## src/rtl/usb_pkg.sv

```systemverilog
// Shared constants and types for the USB full-speed transmitter.
// Request codes, PIDs, CRC16 parameters and the transmit state enum.
package usb_pkg;

    localparam logic [1:0] PKT_NONE  = 2'd0;
    localparam logic [1:0] PKT_DATA0 = 2'd1;
    localparam logic [1:0] PKT_ACK   = 2'd2;
    localparam logic [1:0] PKT_NAK   = 2'd3;

    localparam logic [7:0] SYNC_BYTE = 8'h80;
    localparam logic [7:0] PID_DATA0 = 8'hC3;
    localparam logic [7:0] PID_ACK   = 8'hD2;
    localparam logic [7:0] PID_NAK   = 8'h5A;

    // x^16+x^15+x^2+1 in bit-reflected form, since bits enter LSB first
    localparam logic [15:0] CRC16_POLY = 16'hA001;
    localparam logic [15:0] CRC16_INIT = 16'hFFFF;

    typedef enum logic [2:0] {
        ST_IDLE,
        ST_SYNC,
        ST_PID,
        ST_DATA,
        ST_CRC,
        ST_EOP_SE0,
        ST_EOP_J,
        ST_WAIT_CLR
    } tx_state_t;

    function automatic logic [7:0] pid_for(input logic [1:0] kind);
        unique case (kind)
            PKT_DATA0: return PID_DATA0;
            PKT_ACK:   return PID_ACK;
            default:   return PID_NAK;
        endcase
    endfunction

endpackage

```

## src/rtl/usb_crc16.sv

```systemverilog
// Serial USB CRC16 over LSB-first data bits.
// The register holds the running remainder; the transmitter inverts it.
module usb_crc16
    import usb_pkg::*;
(
    input  logic        clk,
    input  logic        n_rst,
    input  logic        clear,
    input  logic        enable,
    input  logic        bit_in,
    output logic [15:0] crc
);

    always_ff @(posedge clk) begin
        if (!n_rst) begin
            crc <= CRC16_INIT;
        end else if (clear) begin
            crc <= CRC16_INIT;
        end else if (enable) begin
            crc <= (crc >> 1) ^ ((crc[0] ^ bit_in) ? CRC16_POLY : 16'h0000);
        end
    end

endmodule

```

## src/rtl/usb_tx.sv

```systemverilog
// USB full-speed packet transmitter: SYNC, PID, DATA0 payload, CRC16,
// bit stuffing, NRZI and EOP onto a registered differential pair.
module usb_tx
    import usb_pkg::*;
#(
    parameter int CLKS_PER_BIT = 8,
    parameter int MAX_PAYLOAD  = 64
) (
    input  logic       clk,
    input  logic       n_rst,
    input  logic [1:0] tx_packet,
    input  logic [6:0] buffer_occupancy,
    input  logic [7:0] tx_packet_data,
    output logic       get_tx_packet_data,
    output logic       tx_transfer_active,
    output logic       tx_error,
    output logic       dp_out,
    output logic       dm_out
);

    localparam int TW = $clog2(CLKS_PER_BIT + 1);
    localparam logic [TW-1:0] LAST_CLK = TW'(CLKS_PER_BIT - 1);

    tx_state_t   state;
    logic [1:0]  pkt;
    logic [TW-1:0] clk_cnt;
    logic [3:0]  bit_cnt;
    logic [6:0]  byte_cnt;
    logic [7:0]  shift;
    logic [2:0]  ones;
    logic        stuff;
    logic        line;
    logic        reject;

    logic        tick;
    logic        too_long;
    logic        bit_state;
    logic        load_byte;
    logic        last_bit;
    logic        data_bit;
    logic        crc_clear;
    logic        crc_en;
    logic [15:0] crc;

    assign tick      = (clk_cnt == LAST_CLK);
    assign too_long  = {25'd0, buffer_occupancy} > 32'(MAX_PAYLOAD);
    assign bit_state = (state == ST_SYNC) || (state == ST_PID) ||
                       (state == ST_DATA) || (state == ST_CRC);
    assign load_byte = (state == ST_DATA) && (bit_cnt == 4'd0);
    assign last_bit  = (state == ST_CRC) ? (bit_cnt == 4'd15) : (bit_cnt == 4'd7);
    assign crc_clear = (state == ST_IDLE);
    assign crc_en    = tick && !stuff && (state == ST_DATA);

    // State and pointers always describe the next bit to put on the wire
    always_comb begin
        data_bit = shift[0];
        if (load_byte) begin
            data_bit = tx_packet_data[0];
        end else if (state == ST_CRC) begin
            data_bit = ~crc[bit_cnt];
        end
    end

    usb_crc16 u_crc (
        .clk    (clk),
        .n_rst  (n_rst),
        .clear  (crc_clear),
        .enable (crc_en),
        .bit_in (data_bit),
        .crc    (crc)
    );

    always_ff @(posedge clk) begin
        if (!n_rst) begin
            state              <= ST_IDLE;
            pkt                <= PKT_NONE;
            clk_cnt            <= '0;
            bit_cnt            <= '0;
            byte_cnt           <= '0;
            shift              <= '0;
            ones               <= '0;
            stuff              <= 1'b0;
            line               <= 1'b1;
            reject             <= 1'b0;
            dp_out             <= 1'b1;
            dm_out             <= 1'b0;
            tx_transfer_active <= 1'b0;
            tx_error           <= 1'b0;
            get_tx_packet_data <= 1'b0;
        end else begin
            get_tx_packet_data <= 1'b0;
            tx_error           <= reject;
            reject             <= 1'b0;
            unique case (state)
                ST_IDLE: begin
                    ones    <= '0;
                    stuff   <= 1'b0;
                    line    <= 1'b1;
                    bit_cnt <= '0;
                    clk_cnt <= LAST_CLK;
                    if (tx_packet != PKT_NONE) begin
                        if (tx_packet == PKT_DATA0 && too_long) begin
                            reject <= 1'b1;
                            state  <= ST_WAIT_CLR;
                        end else begin
                            pkt      <= tx_packet;
                            byte_cnt <= (tx_packet == PKT_DATA0) ? buffer_occupancy : '0;
                            shift    <= SYNC_BYTE;
                            state    <= ST_SYNC;
                        end
                    end
                end
                ST_WAIT_CLR: begin
                    if (tx_packet == PKT_NONE) state <= ST_IDLE;
                end
                default: begin
                    clk_cnt <= tick ? '0 : clk_cnt + TW'(1);
                    if (tick) begin
                        tx_transfer_active <= 1'b1;
                        if (stuff) begin
                            stuff  <= 1'b0;
                            line   <= ~line;
                            dp_out <= ~line;
                            dm_out <= line;
                        end else if (bit_state) begin
                            line   <= data_bit ? line : ~line;
                            dp_out <= data_bit ? line : ~line;
                            dm_out <= data_bit ? ~line : line;
                            if (!data_bit) begin
                                ones <= '0;
                            end else if (ones == 3'd5) begin
                                ones  <= '0;
                                stuff <= 1'b1;
                            end else begin
                                ones <= ones + 3'd1;
                            end
                            bit_cnt <= bit_cnt + 4'd1;
                            if (load_byte) begin
                                shift              <= {1'b0, tx_packet_data[7:1]};
                                get_tx_packet_data <= 1'b1;
                            end else begin
                                shift <= {1'b0, shift[7:1]};
                            end
                            if (last_bit) begin
                                bit_cnt <= '0;
                                unique case (state)
                                    ST_SYNC: begin
                                        shift <= pid_for(pkt);
                                        state <= ST_PID;
                                    end
                                    ST_PID: begin
                                        if (pkt != PKT_DATA0) state <= ST_EOP_SE0;
                                        else if (byte_cnt == 7'd0) state <= ST_CRC;
                                        else state <= ST_DATA;
                                    end
                                    ST_DATA: begin
                                        byte_cnt <= byte_cnt - 7'd1;
                                        if (byte_cnt == 7'd1) state <= ST_CRC;
                                    end
                                    default: state <= ST_EOP_SE0;
                                endcase
                            end
                        end else if (state == ST_EOP_SE0) begin
                            dp_out <= 1'b0;
                            dm_out <= 1'b0;
                            if (bit_cnt == 4'd1) begin
                                bit_cnt <= '0;
                                state   <= ST_EOP_J;
                            end else begin
                                bit_cnt <= bit_cnt + 4'd1;
                            end
                        end else if (bit_cnt == 4'd0) begin
                            dp_out  <= 1'b1;
                            dm_out  <= 1'b0;
                            line    <= 1'b1;
                            bit_cnt <= 4'd1;
                        end else begin
                            tx_transfer_active <= 1'b0;
                            bit_cnt            <= '0;
                            state              <= ST_WAIT_CLR;
                        end
                    end
                end
            endcase
        end
    end

endmodule

```

## config.mk

```make
export PLATFORM = ihp-sg13g2
export DESIGN_NAME = usb_tx
export DESIGN_NICKNAME = d
export VERILOG_FILES = /design/src/rtl/usb_pkg.sv /design/src/rtl/usb_crc16.sv /design/src/rtl/usb_tx.sv
export SDC_FILE = /design/constraint.sdc
export NUM_CORES = 1
export LEC_CHECK = 0
export BUFFER_PORTS_ARGS = -buffer_cell sg13g2_buf_2
export CAP_MARGIN = 30
export CORE_MARGIN = 22
export CORE_UTILIZATION = 40
export CTS_CLUSTER_SIZE = 4
export DETAILED_ROUTE_END_ITERATION = 8
export SLEW_MARGIN = 20
export SYNTH_ARGS = -nofsm -noshare
export SYNTH_HDL_FRONTEND = slang
export SYNTH_SLANG_ARGS = --single-unit
```

## constraint.sdc

```tcl
create_clock -name clk -period 1.9 [get_ports clk]
set_clock_uncertainty 0.15 [all_clocks]
set_input_delay 0.57 -clock clk [delete_from_list [all_inputs] [get_ports clk]]
set_output_delay 0.57 -clock clk [all_outputs]
set_load 0.05 [all_outputs]
```

# Yosys cells after proc, flatten, opt, wreduce, memory -nomap -nowiden
# Cells that the tools add are included.
# word_totals
register_bits,55
output_inout_bits,5
elab_cells,175
# op_classes
addsub,4
n_lt_le_gt_ge,2
eq_ne,26
n_mux,83
bitwise_logic,10
reduce_logical,34
# op_table
op,count
7-bit 2-to-1 mux,9
8-bit 2-to-1 mux,7
3-bit 2-to-1 mux,18
8-bit case mux with 2 select lines,2
1-bit 2-to-1 mux,30
4-bit 2-to-1 mux,7
16-bit 2-to-1 mux,1
4-bit case mux with 2 select lines,2
8-bit AND reduction,2
15-bit by 16-bit bitwise XOR with 16-bit output,1
5-bit by 3-bit inequality test with 1-bit output (second input constant),3
7-bit case mux with 2 select lines,1
3-bit == test (second input constant),4
3-bit case mux with 2 select lines,2
3-bit AND reduction,4
2-bit nonzero test,5
3-bit case mux with 3 select lines,1
4-bit by 1-bit adder with 4-bit output (second input constant),2
4-bit by 3-bit == test with 1-bit output (second input constant),2
1-bit inverter,8
4-bit AND reduction,2
4-bit nonzero test,2
7-bit by 1-bit == test with 1-bit output (second input constant),1
7-bit > comparator (second input constant),1
29 further kinds,42

# Longest topological paths before layout
# Gate-level depths: netlist (run 1).
# depth
word_depth,10
ltp_mapped,11
ltp_nobuf,7

# By module
# A second synthesis (run 1) with hierarchy kept.
# hier_totals
cells_unflattened,437
hier_area_um2,6480.7
# by_module_without_submodules
mod,instances,cells_per_inst,area_per_inst_um2,seq_area_each_um2
usb_tx,1,363,5156.2,1910.6
usb_crc16,1,74,1324.5,783.8

# Least setup slack after synthesis (run 1)
# No wires, ideal clock.
# synth_timing
path_kind,in2reg
from,input port buffer_occupancy[5]
to,register shift[6]
setup_ps,117
arrival_time_ps,1519
slack_ps,114
cell_stages,8
cell_sequence,or4_1 -> o21ai_1 -> a21oi_1 -> nand2_1 -> nand3_1 -> buf_2 -> mux2_1 -> and2_1
# synth_between
elab_chain_cells,4
# synth_rtl
element,line_no,text
from (decl),usb_tx.sv:12,"input logic [6:0] buffer_occupancy,"
7-bit > comparator,usb_tx.sv:46,"assign too_long = {25'd0, buffer_occupancy} > 32'(MAX_PAYLOAD);"
1-bit logical AND,usb_tx.sv:102,if (tx_packet == PKT_DATA0 && too_long) begin
2-bit inequality test (no source line),--,
6-bit AND reduction (no source line),--,
to (signal assigned),usb_tx.sv:139,"shift <= {1'b0, tx_packet_data[7:1]};"
to (signal assigned),usb_tx.sv:142,"shift <= {1'b0, shift[7:1]};"
to (signal assigned),usb_tx.sv:148,shift <= pid_for(pkt);
to (decl),usb_tx.sv:29,logic [7:0] shift;
# Every way passes these cells.
# A chain may end at the register's enable or synchronous reset.

# Final worst setup path (run 1)
# layout_timing
from,register bit_cnt[0]
to,register dp_out
# layout_between
elab_chain_cells,8
elab_cells_between_ends,12
# layout_rtl
element,line_no,text
from (decl),usb_tx.sv:27,logic [3:0] bit_cnt;
from (signal assigned),usb_tx.sv:137,bit_cnt <= bit_cnt + 4'd1;
from (signal assigned),usb_tx.sv:170,bit_cnt <= bit_cnt + 4'd1;
1-bit binary-select mux with 4-bit select,usb_tx.sv:60,data_bit = ~crc[bit_cnt];
1-bit 2-to-1 mux (not written as such),usb_tx.sv:60,
1-bit inverter,usb_tx.sv:60,
1-bit 2-to-1 mux,usb_tx.sv:59,end else if (state == ST_CRC) begin
1-bit 2-to-1 mux,usb_tx.sv:57,if (load_byte) begin
1-bit 2-to-1 mux,usb_tx.sv:127,dp_out <= data_bit ? line : ~line;
1-bit 2-to-1 mux,usb_tx.sv:125,end else if (bit_state) begin
1-bit 2-to-1 mux,usb_tx.sv:120,if (stuff) begin
to (signal assigned),usb_tx.sv:123,dp_out <= ~line;
to (signal assigned),usb_tx.sv:127,
to (decl),usb_tx.sv:17,"output logic dp_out,"
# Parallel ways exist; a longest one is shown, timed or not. The select of a mux whose other input is x is not followed.

==> results.py, run 1 <==
metrics = {
    "setup_path": {
        "endpoint": "dp_out",
        "required_ns": 1.88,
        "r2r-start": "bit_cnt[0]",
        "end_kind": "flop",
        "crit_type": "flop to flop",
        "r2r_end": "dp_out",
        "startpoint": "bit_cnt[0]",
        "cp_data_arrival_time_ns": 1.75,
        "worstPathMaxFanout": 8,
        "start_kind": "flop",
        "rr_worst_depth": 9,
        "rrSetupSlack_ns": 0.13,
    },
    "run": {
        "maxCapViolations": 0,
    },
    "yosys": {
        "postSynthCellCount": 447,
        "yosys_warnings": 1,
        "synth_seq_cells": 55,
        "syn_avg_cell_area_um2": 14.4,
        "ys.flop_type": "dfrbpq_1",
        "syn_area_mm2": 0.00644,
        "seq_area_frac_synth_pct": 41.8,
        "synth_cell_types": 35,
    },
    "final_layout": {
        "final_cell_mix": "nand2_1, dfrbpq_1, tiehi, a21oi_1, buf_1",
        "nNetsFinal": 560,
        "insertedDiodeCount": 0,
        "drive_above_1_share_pct": 7.96,
        "syn_to_final_growth_pct": 11.2,
        "final_common_cell": "nand2_1",
        "multiInputGateArea_mm2": 0.00330,
        "fill_cells": 996,
        "ff_latch_area_mm2": 0.00269,
    },
    "sta": {
        "setup_violations": 0,
        "finalHoldViolCount": 0,
        "layout_min_cycle_time_ns": 1.77,
        "worst_pin_slew_ns": 0.312,
        "setup_tns_ns": 0,
        "max_clock_freq_mhz": 564,
        "worst_slack_ns": 0.128,
        "drv_fanout": 0,
        "slew_headroom_pct": 87.6,
        "rsz0062_at_grt": "no",
        "period_share_pct": 93.3,
        "slew_viol_final": 0,
    },
    "placed_design": {
        "post-place-ws_ns": 0.00697,
        "portBuffers": 23,
        "place_congestion": 0.476,
        "hpwl_um": 9090,
    },
    "die": {
        "nWellTaps": 0,
        "rows": 33,
        "die_area_mm2": 0.0292,
        "die_h_um": 171,
        "die_w_um": 171,
        "design.core.area_mm2": 0.0158,
        "io_pins": 24,
        "start_util_pct": 40.7,
    },
    "drt": {
        "dr_wl_metal3_um": 5520,
        "first_pass_iters": 4,
        "drt-metal2-wl_um": 5930,
        "wl_metal4_um": 199,
        "drc_errors": 0,
        "first_iter_violations": 142,
        "drt-total-wl_um": 11600,
        "ant_nets": 0,
        "wire_per_inst_um": 21.6,
        "vias_per_cell": 5.99,
        "vias": 3235,
    },
    "cts": {
        "clock_path_buffers": 2,
        "clk_pin_slew_ns": 0.05,
        "cts.sinks": 55,
        "clkLatencyLatePin_ns": 0.25,
        "cts_tree": "built",
        "cts_buffers": 9,
        "cts_root_buf": "buf_4",
        "cts_max_level": 3,
        "postCtsHoldBufs": 0,
    },
    "global_route": {
        "overflow": 0,
        "grt_max_degree": 9,
        "grt_pass1_vias": 3241,
        "grt_util_all_layers_pct": 5.59,
        "antenna_found_initial": 0,
        "grt_pass1_wl_um": 19100,
    },
    "pwr": {
        "power_frac_seq_pct": 48.1,
        "p_clk_share_pct": 11.4,
        "p_leak_nw": 561,
        "p_total_mw": 3.78,
        "swShare_pct": 33.5,
        "pwr-share-comb_pct": 40.5,
        "peakVddDrop_uv": 13400,
        "cellPowerDensity_mw_per_mm2": 527,
        "intPower_mw": 2.51,
        "p_sw_mw": 1.26,
    },
    "min_path": {
        "hp-class": "flop to flop",
        "holdPathStages": 1,
    },
    "status": {
        "outcome": "complete, no violations",
    },
}
-- layout make-up --
| type | instances | area share (%) |
|---|---|---|
| Clock buffer | 9 | 1.82 |
| Tie cell | 55 | 5.57 |
| Multi-Input combinational cell | 341 | 46.1 |
| Clock inverter | 1 | 0.0760 |
| Sequential cell | 55 | 37.6 |
| Inverter | 12 | 0.912 |
| Timing Repair Buffer | 67 | 7.95 |
-- stage by stage --
step                      util (%)  std cells  area [um^2]  hold slack, ns
after detailed placement      44.4        529         7010           0.119
after global routing          45.3        540         7170           0.142
final                         45.3        540         7170           0.132
after global placement        44.4        529         7010           0.117
after CTS                     45.2        539         7150           0.133
after floorplan                  -        501         6830          0.0990
-- registers in the layout, summed over array words and instances, names as in the netlist --
register            flops
u_crc.crc              16
shift                   8
byte_cnt                7
bit_cnt                 4
clk_cnt                 4
ones                    3
state                   3
pkt                     2
dm_out                  1
dp_out                  1
get_tx_packet_data      1
line                    1
reject                  1
stuff                   1
tx_error                1
tx_transfer_active      1
-- cell families after synthesis --
kind of cell	synth area share [%]
xor+xnor	1.58
other cells	0.113
simple gates	29.8
compound gates	15.3
flops	41.8
mux	4.62
buf+inv	6.82
-- power groups by stage --
stage	clock network (mW)	logic, mW	registers (mW)
2_1_floorplan	0	1.16	1.81
3_3_place_gp	0	1.49	1.84
3_5_place_dp	0	1.50	1.84
4_1_cts	0.444	1.51	1.82
5_1_grt	0.484	1.69	1.83
6_report	0.429	1.53	1.82
-- worst min path at each step --
stage          startpoint          to  slack (ns)
2_1_floorplan      reject    tx_error         0.1
3_3_place_gp       reject    tx_error        0.12
3_5_place_dp       reject    tx_error        0.12
4_1_cts            reject    tx_error        0.13
5_1_grt        clk_cnt[3]  clk_cnt[3]        0.14
6_report           reject    tx_error        0.13
-- Yosys cell counts, types with 4 or more instances --
master     n  area share, %
a22oi_1   10            1.7
nor2_1    26            2.9
a21oi_1   52            7.3
or3_1      5           0.99
buf_2     11            1.5
or2_1      9            1.3
buf_1     20            2.3
nand2_1   69            7.8
nand2b_1  19            2.7
inv_1     12            1.0
o21ai_1   37            5.2
xor2_1     5            1.1
nor2b_1   10            1.4
buf_4      4           0.90
nand3_1   24            3.4
mux2_1     9            2.5
dfrbpq_1  55             42
and2_1    14            2.0
and3_1     6            1.2
nand4_1   10            1.7
nor3_1    11            1.5
-- per-layer routing --
layer	vias to the layer above	GRT usage [%]	part of all wire, %
Metal5	-	0	0
Metal1	1714	-	-
Metal2	1480	13.5	51
Metal3	41	9.30	47
Metal4	0	0	1.7
-- worst max-delay path, stage by stage (launching register included) --
cell	delay (ns)
dfrbpq_1	0.30
buf_2	0.17
nand2b_1	0.09
nand4_1	0.11
nand4_1	0.08
and4_1	0.23
or2_1	0.14
buf_1	0.14
mux2_1	0.18
a21oi_1	0.08
-- repair_timing --
item / 4_1_cts / 5_1_grt
endpoints found under the setup margin: 0 / 4
resized for setup: 0 / 1
setup buffers: 0 / 1
Power figures use the tool's default switching activity.
==> run 2: changes to the inputs <==
RECOVER_POWER = 50   (was unset)
==> results.py, run 2 (synthesis gave the netlist of run 1 again) <==
metrics = {
    "status": {
        "outcome": "complete, no violations",
    },
    "final_layout": {
        "drive_above_1_share_pct": 6.67,
        "insertedDiodeCount": 0,
        "final_common_cell": "nand2_1",
        "reg.largest.list": "u_crc.crc (16), shift (8), byte_cnt (7)",
        "top_register": "u_crc.crc",
        "fin_cells": 540,
        "largest_reg_flops": 16,
        "syn_to_final_growth_pct": 11.0,
        "final_cell_mix": "nand2_1, dfrbpq_1, tiehi, a21oi_1, buf_1",
        "fill_cells": 997,
        "nNetsFinal": 560,
    },
    "pwr": {
        "p_leak_nw": 561,
        "peakVddDrop_uv": 13400,
        "cellPowerDensity_mw_per_mm2": 527,
        "p_total_mw": 3.77,
    },
    "drt": {
        "vias": 3230,
        "vias_per_cell": 5.98,
        "first_pass_iters": 4,
        "first_iter_violations": 139,
        "ant_nets": 0,
        "wire_per_inst_um": 21.5,
        "drc_errors": 0,
        "drt-total-wl_um": 11600,
    },
    "die": {
        "die_h_um": 171,
        "start_util_pct": 40.7,
        "nWellTaps": 0,
        "die_w_um": 171,
        "design.core.area_mm2": 0.0158,
        "rows": 33,
        "io_pins": 24,
        "die_area_mm2": 0.0292,
    },
    "sta": {
        "finalHoldViolCount": 0,
        "slew_headroom_pct": 87.5,
        "slew_viol_final": 0,
        "worst_pin_slew_ns": 0.313,
        "fin_hold_ws_ns": 0.130,
        "setup_tns_ns": 0,
        "max_clock_freq_mhz": 566,
        "layout_min_cycle_time_ns": 1.77,
        "period_share_pct": 93.1,
        "rsz0062_at_grt": "no",
        "drv_fanout": 0,
        "setup_violations": 0,
    },
    "placed_design": {
        "place_congestion": 0.476,
        "portBuffers": 23,
        "hpwl_um": 9090,
        "dp.cells": 529,
    },
    "global_route": {
        "grt_max_degree": 9,
        "antenna_found_initial": 0,
        "grt_pass1_vias": 3241,
        "grt_util_all_layers_pct": 5.59,
        "grt_pass1_wl_um": 19100,
        "overflow": 0,
    },
    "setup_path": {
        "start_kind": "flop",
        "end_kind": "flop",
        "crit_type": "flop to flop",
        "r2r-start": "bit_cnt[0]",
        "cp_data_arrival_time_ns": 1.74,
        "startpoint": "bit_cnt[0]",
        "required_ns": 1.88,
        "worstPathMaxFanout": 8,
    },
    "cts": {
        "clk_pin_slew_ns": 0.06,
        "cts_tree": "built",
        "postCtsHoldBufs": 0,
        "clock_path_buffers": 2,
        "cts_max_level": 3,
        "clkLatencyLatePin_ns": 0.25,
        "cts_root_buf": "buf_4",
        "cts_buffers": 9,
        "cts.sinks": 55,
    },
    "min_path": {
        "hp-class": "flop to flop",
        "worstHoldStart": "reject",
    },
    "run": {
        "maxCapViolations": 0,
    },
}
==> run 2: critical path: stages, from the launching register on <==
cell      delay, ns
dfrbpq_1       0.30
buf_2          0.17
nand2b_1       0.09
nand4_1        0.11
nand4_1        0.08
and4_1         0.22
or2_1          0.14
buf_1          0.14
mux2_1         0.18
a21oi_1        0.08
==> run 2: worst paths after layout <==
kind	end	slack (ns)	depth (start not counted)
worst max-delay path	dp_out	0.13	9
worst min-delay path	tx_error	0.13	1
worst max register to register	dp_out	0.13	9
worst min register to register	tx_error	0.13	1
==> run 2: layer usage <==
metal | global-route usage (%) | wire, um | share of wire [%]
Metal3 | 9.30 | 5500 | 47
Metal2 | 13.5 | 5930 | 51
Metal4 | 0 | 175 | 1.5
Metal5 | 0 | 0 | 0
==> run 2: area by class of cell <==
class	count	area, um^2	area share, %
Inverter	12	65.3	0.913
Clock buffer	9	131	1.83
Multi-Input combinational cell	341	3300	46.1
Tie cell	55	399	5.58
Sequential cell	55	2690	37.7
Timing Repair Buffer	67	557	7.79
Clock inverter	1	5.44	0.0761
==> run 2: through the flow <==
step                util, %  worst slack [ns]  cell area, um^2
global placement       44.4            0.0168             7010
finish                 45.2             0.132             7150
detailed placement     44.4           0.00697             7010
global route           45.2           0.00466             7150
CTS                    45.2            0.0721             7150
floorplan                 -             0.114             6830
==> run 2: timing repair <==
action,4_1_cts,5_1_grt
setup endpoints to repair,0,4
setup buffers,0,1
gates resized for setup,0,1
hold endpoints to repair,0,0
==> run 2: report_power, final <==
part / internal (mW) / total, mW / switching [mW]
Combinational: 0.609 / 1.52 / 0.914
Sequential: 1.72 / 1.82 / 0.0950
Clock: 0.176 / 0.428 / 0.251
Total: 2.51 / 3.77 / 1.26
==> run 3: changes to the inputs <==
BUFFER_PORTS_ARGS = -buffer_cell sg13g2_buf_4   (was -buffer_cell sg13g2_buf_2)
==> results.py, run 3 (synthesis gave the netlist of run 1 again) <==
metrics = {
    "die": {
        "design.core.area_mm2": 0.0158,
        "start_util_pct": 40.7,
        "rows": 33,
        "die_w_um": 171,
        "nWellTaps": 0,
        "io_pins": 24,
        "die_h_um": 171,
        "die_area_mm2": 0.0292,
    },
    "sta": {
        "drv_fanout": 0,
        "max_clock_freq_mhz": 558,
        "slew_headroom_pct": 86.9,
        "worst_slack_ns": 0.108,
        "setup_tns_ns": 0,
        "setup_violations": 0,
        "rsz0062_at_grt": "no",
        "worst_pin_slew_ns": 0.329,
        "layout_min_cycle_time_ns": 1.79,
        "slew_viol_final": 0,
        "finalHoldViolCount": 0,
        "period_share_pct": 94.3,
    },
    "final_layout": {
        "fin_cells": 538,
        "largest_reg_flops": 16,
        "final_common_cell": "nand2_1",
        "nNetsFinal": 558,
        "top_register": "u_crc.crc",
        "final_cell_mix": "nand2_1, dfrbpq_1, tiehi, a21oi_1, buf_1",
        "syn_to_final_growth_pct": 11.7,
        "reg.largest.list": "u_crc.crc (16), shift (8), byte_cnt (7)",
        "drive_above_1_share_pct": 6.51,
        "insertedDiodeCount": 0,
    },
    "setup_path": {
        "rrSetupSlack_ns": 0.11,
        "cp_slowest_cell": "dfrbpq_1",
        "r2r-start": "bit_cnt[0]",
        "crit_type": "flop to flop",
        "crit_buf_inv": 1,
        "r2r_end": "shift[4]",
        "crit_chain": "buf_1 > and2_1 > and2_1 > nand3_1 > or2_1 > a21oi_1 > mux2_1 > and2_1",
        "crit_top_cell": "and2_1",
        "required_ns": 1.88,
        "max_stage_delay_ns": 0.31,
        "cp_data_arrival_time_ns": 1.77,
        "start_kind": "flop",
        "cpLargestDelayFamily": "simple AND/OR/NAND/NOR gates",
        "rr_worst_depth": 8,
        "end_kind": "flop",
        "worstPathMaxFanout": 8,
    },
    "global_route": {
        "overflow": 0,
        "antenna_found_initial": 0,
        "grt_pass1_vias": 3226,
        "grt_max_degree": 9,
        "grt_util_all_layers_pct": 5.58,
        "grt_pass1_wl_um": 18900,
    },
    "placed_design": {
        "portBuffers": 23,
        "place_congestion": 0.477,
        "hpwl_um": 9150,
        "post-place-ws_ns": -0.00607,
        "dp.cells": 528,
    },
    "min_path": {
        "hp-class": "flop to flop",
        "holdPathStages": 1,
        "worstHoldStart": "reject",
        "hold_end": "tx_error",
    },
    "pwr": {
        "peakVddDrop_uv": 8320,
        "cellPowerDensity_mw_per_mm2": 521,
        "p_leak_nw": 555,
    },
    "status": {
        "outcome": "complete, no violations",
    },
    "cts": {
        "clock_path_buffers": 2,
        "clk_pin_slew_ns": 0.05,
        "cts_max_level": 3,
        "cts_root_buf": "buf_4",
        "cts.sinks": 55,
        "cts_buffers": 9,
        "cts_tree": "built",
        "clkLatencyLatePin_ns": 0.24,
    },
    "drt": {
        "vias_per_cell": 5.95,
        "vias": 3199,
        "first_iter_violations": 147,
        "ant_nets": 0,
        "drc_errors": 0,
        "first_pass_iters": 4,
        "drt-total-wl_um": 11600,
        "wire_per_inst_um": 21.5,
    },
    "run": {
        "maxCapViolations": 0,
    },
}
run 3: timing repair:
item	CTS	global route
endpoints found under the setup margin	0	1
resized for setup	0	1
hold buffers	0	0
setup buffers	0	0
run 3: how the worst max path moves through the flow:
| stage | startpoint | endpoint | slack (ns) | cells past startpoint |
|---|---|---|---|---|
| after floorplan | buffer_occupancy[5] | shift[6] | 0.11 | 8 |
| after global placement | buffer_occupancy[5] | shift[2] | 0.006 | 9 |
| after detailed placement | buffer_occupancy[5] | shift[5] | -0.006 | 9 |
| after CTS | bit_cnt[0] | u_crc.crc[0] | 0.11 | 8 |
| after global routing | state[1] | dm_out | 0.02 | 9 |
| final | bit_cnt[0] | shift[4] | 0.11 | 8 |
run 3: area by class of cell:
type,count,area (um^2)
clock buffers,9,131
clock inverters,1,5.44
fillers,1006,8610
inverters,12,65.3
multi-input cells,341,3290
flip-flops and latches,55,2690
tie cells,55,399
repair buffers,65,608
run 3: power by group:
| part | total, mW | internal [mW] | switching [mW] |
|---|---|---|---|
| Clock | 0.425 | 0.177 | 0.248 |
| Combinational | 1.50 | 0.597 | 0.906 |
| Sequential | 1.82 | 1.72 | 0.0982 |
run 3: metrics by stage:
step | instance area [um^2] | hold slack, ns | utilization, % | total power [mW]
detailed placement | 7110 | 0.103 | 45.0 | 3.34
floorplan | 6830 | 0.0990 | - | 2.97
global route | 7200 | 0.131 | 45.5 | 3.99
CTS | 7250 | 0.115 | 45.8 | 3.76
finish | 7200 | 0.113 | 45.5 | 3.75
global placement | 7110 | 0.102 | 45.0 | 3.31
run 3: layer usage:
layer   track usage, %  routed length (um)
Metal5               0                   0
Metal4               0                 294
Metal3            9.08                5330
Metal2            13.8                5940
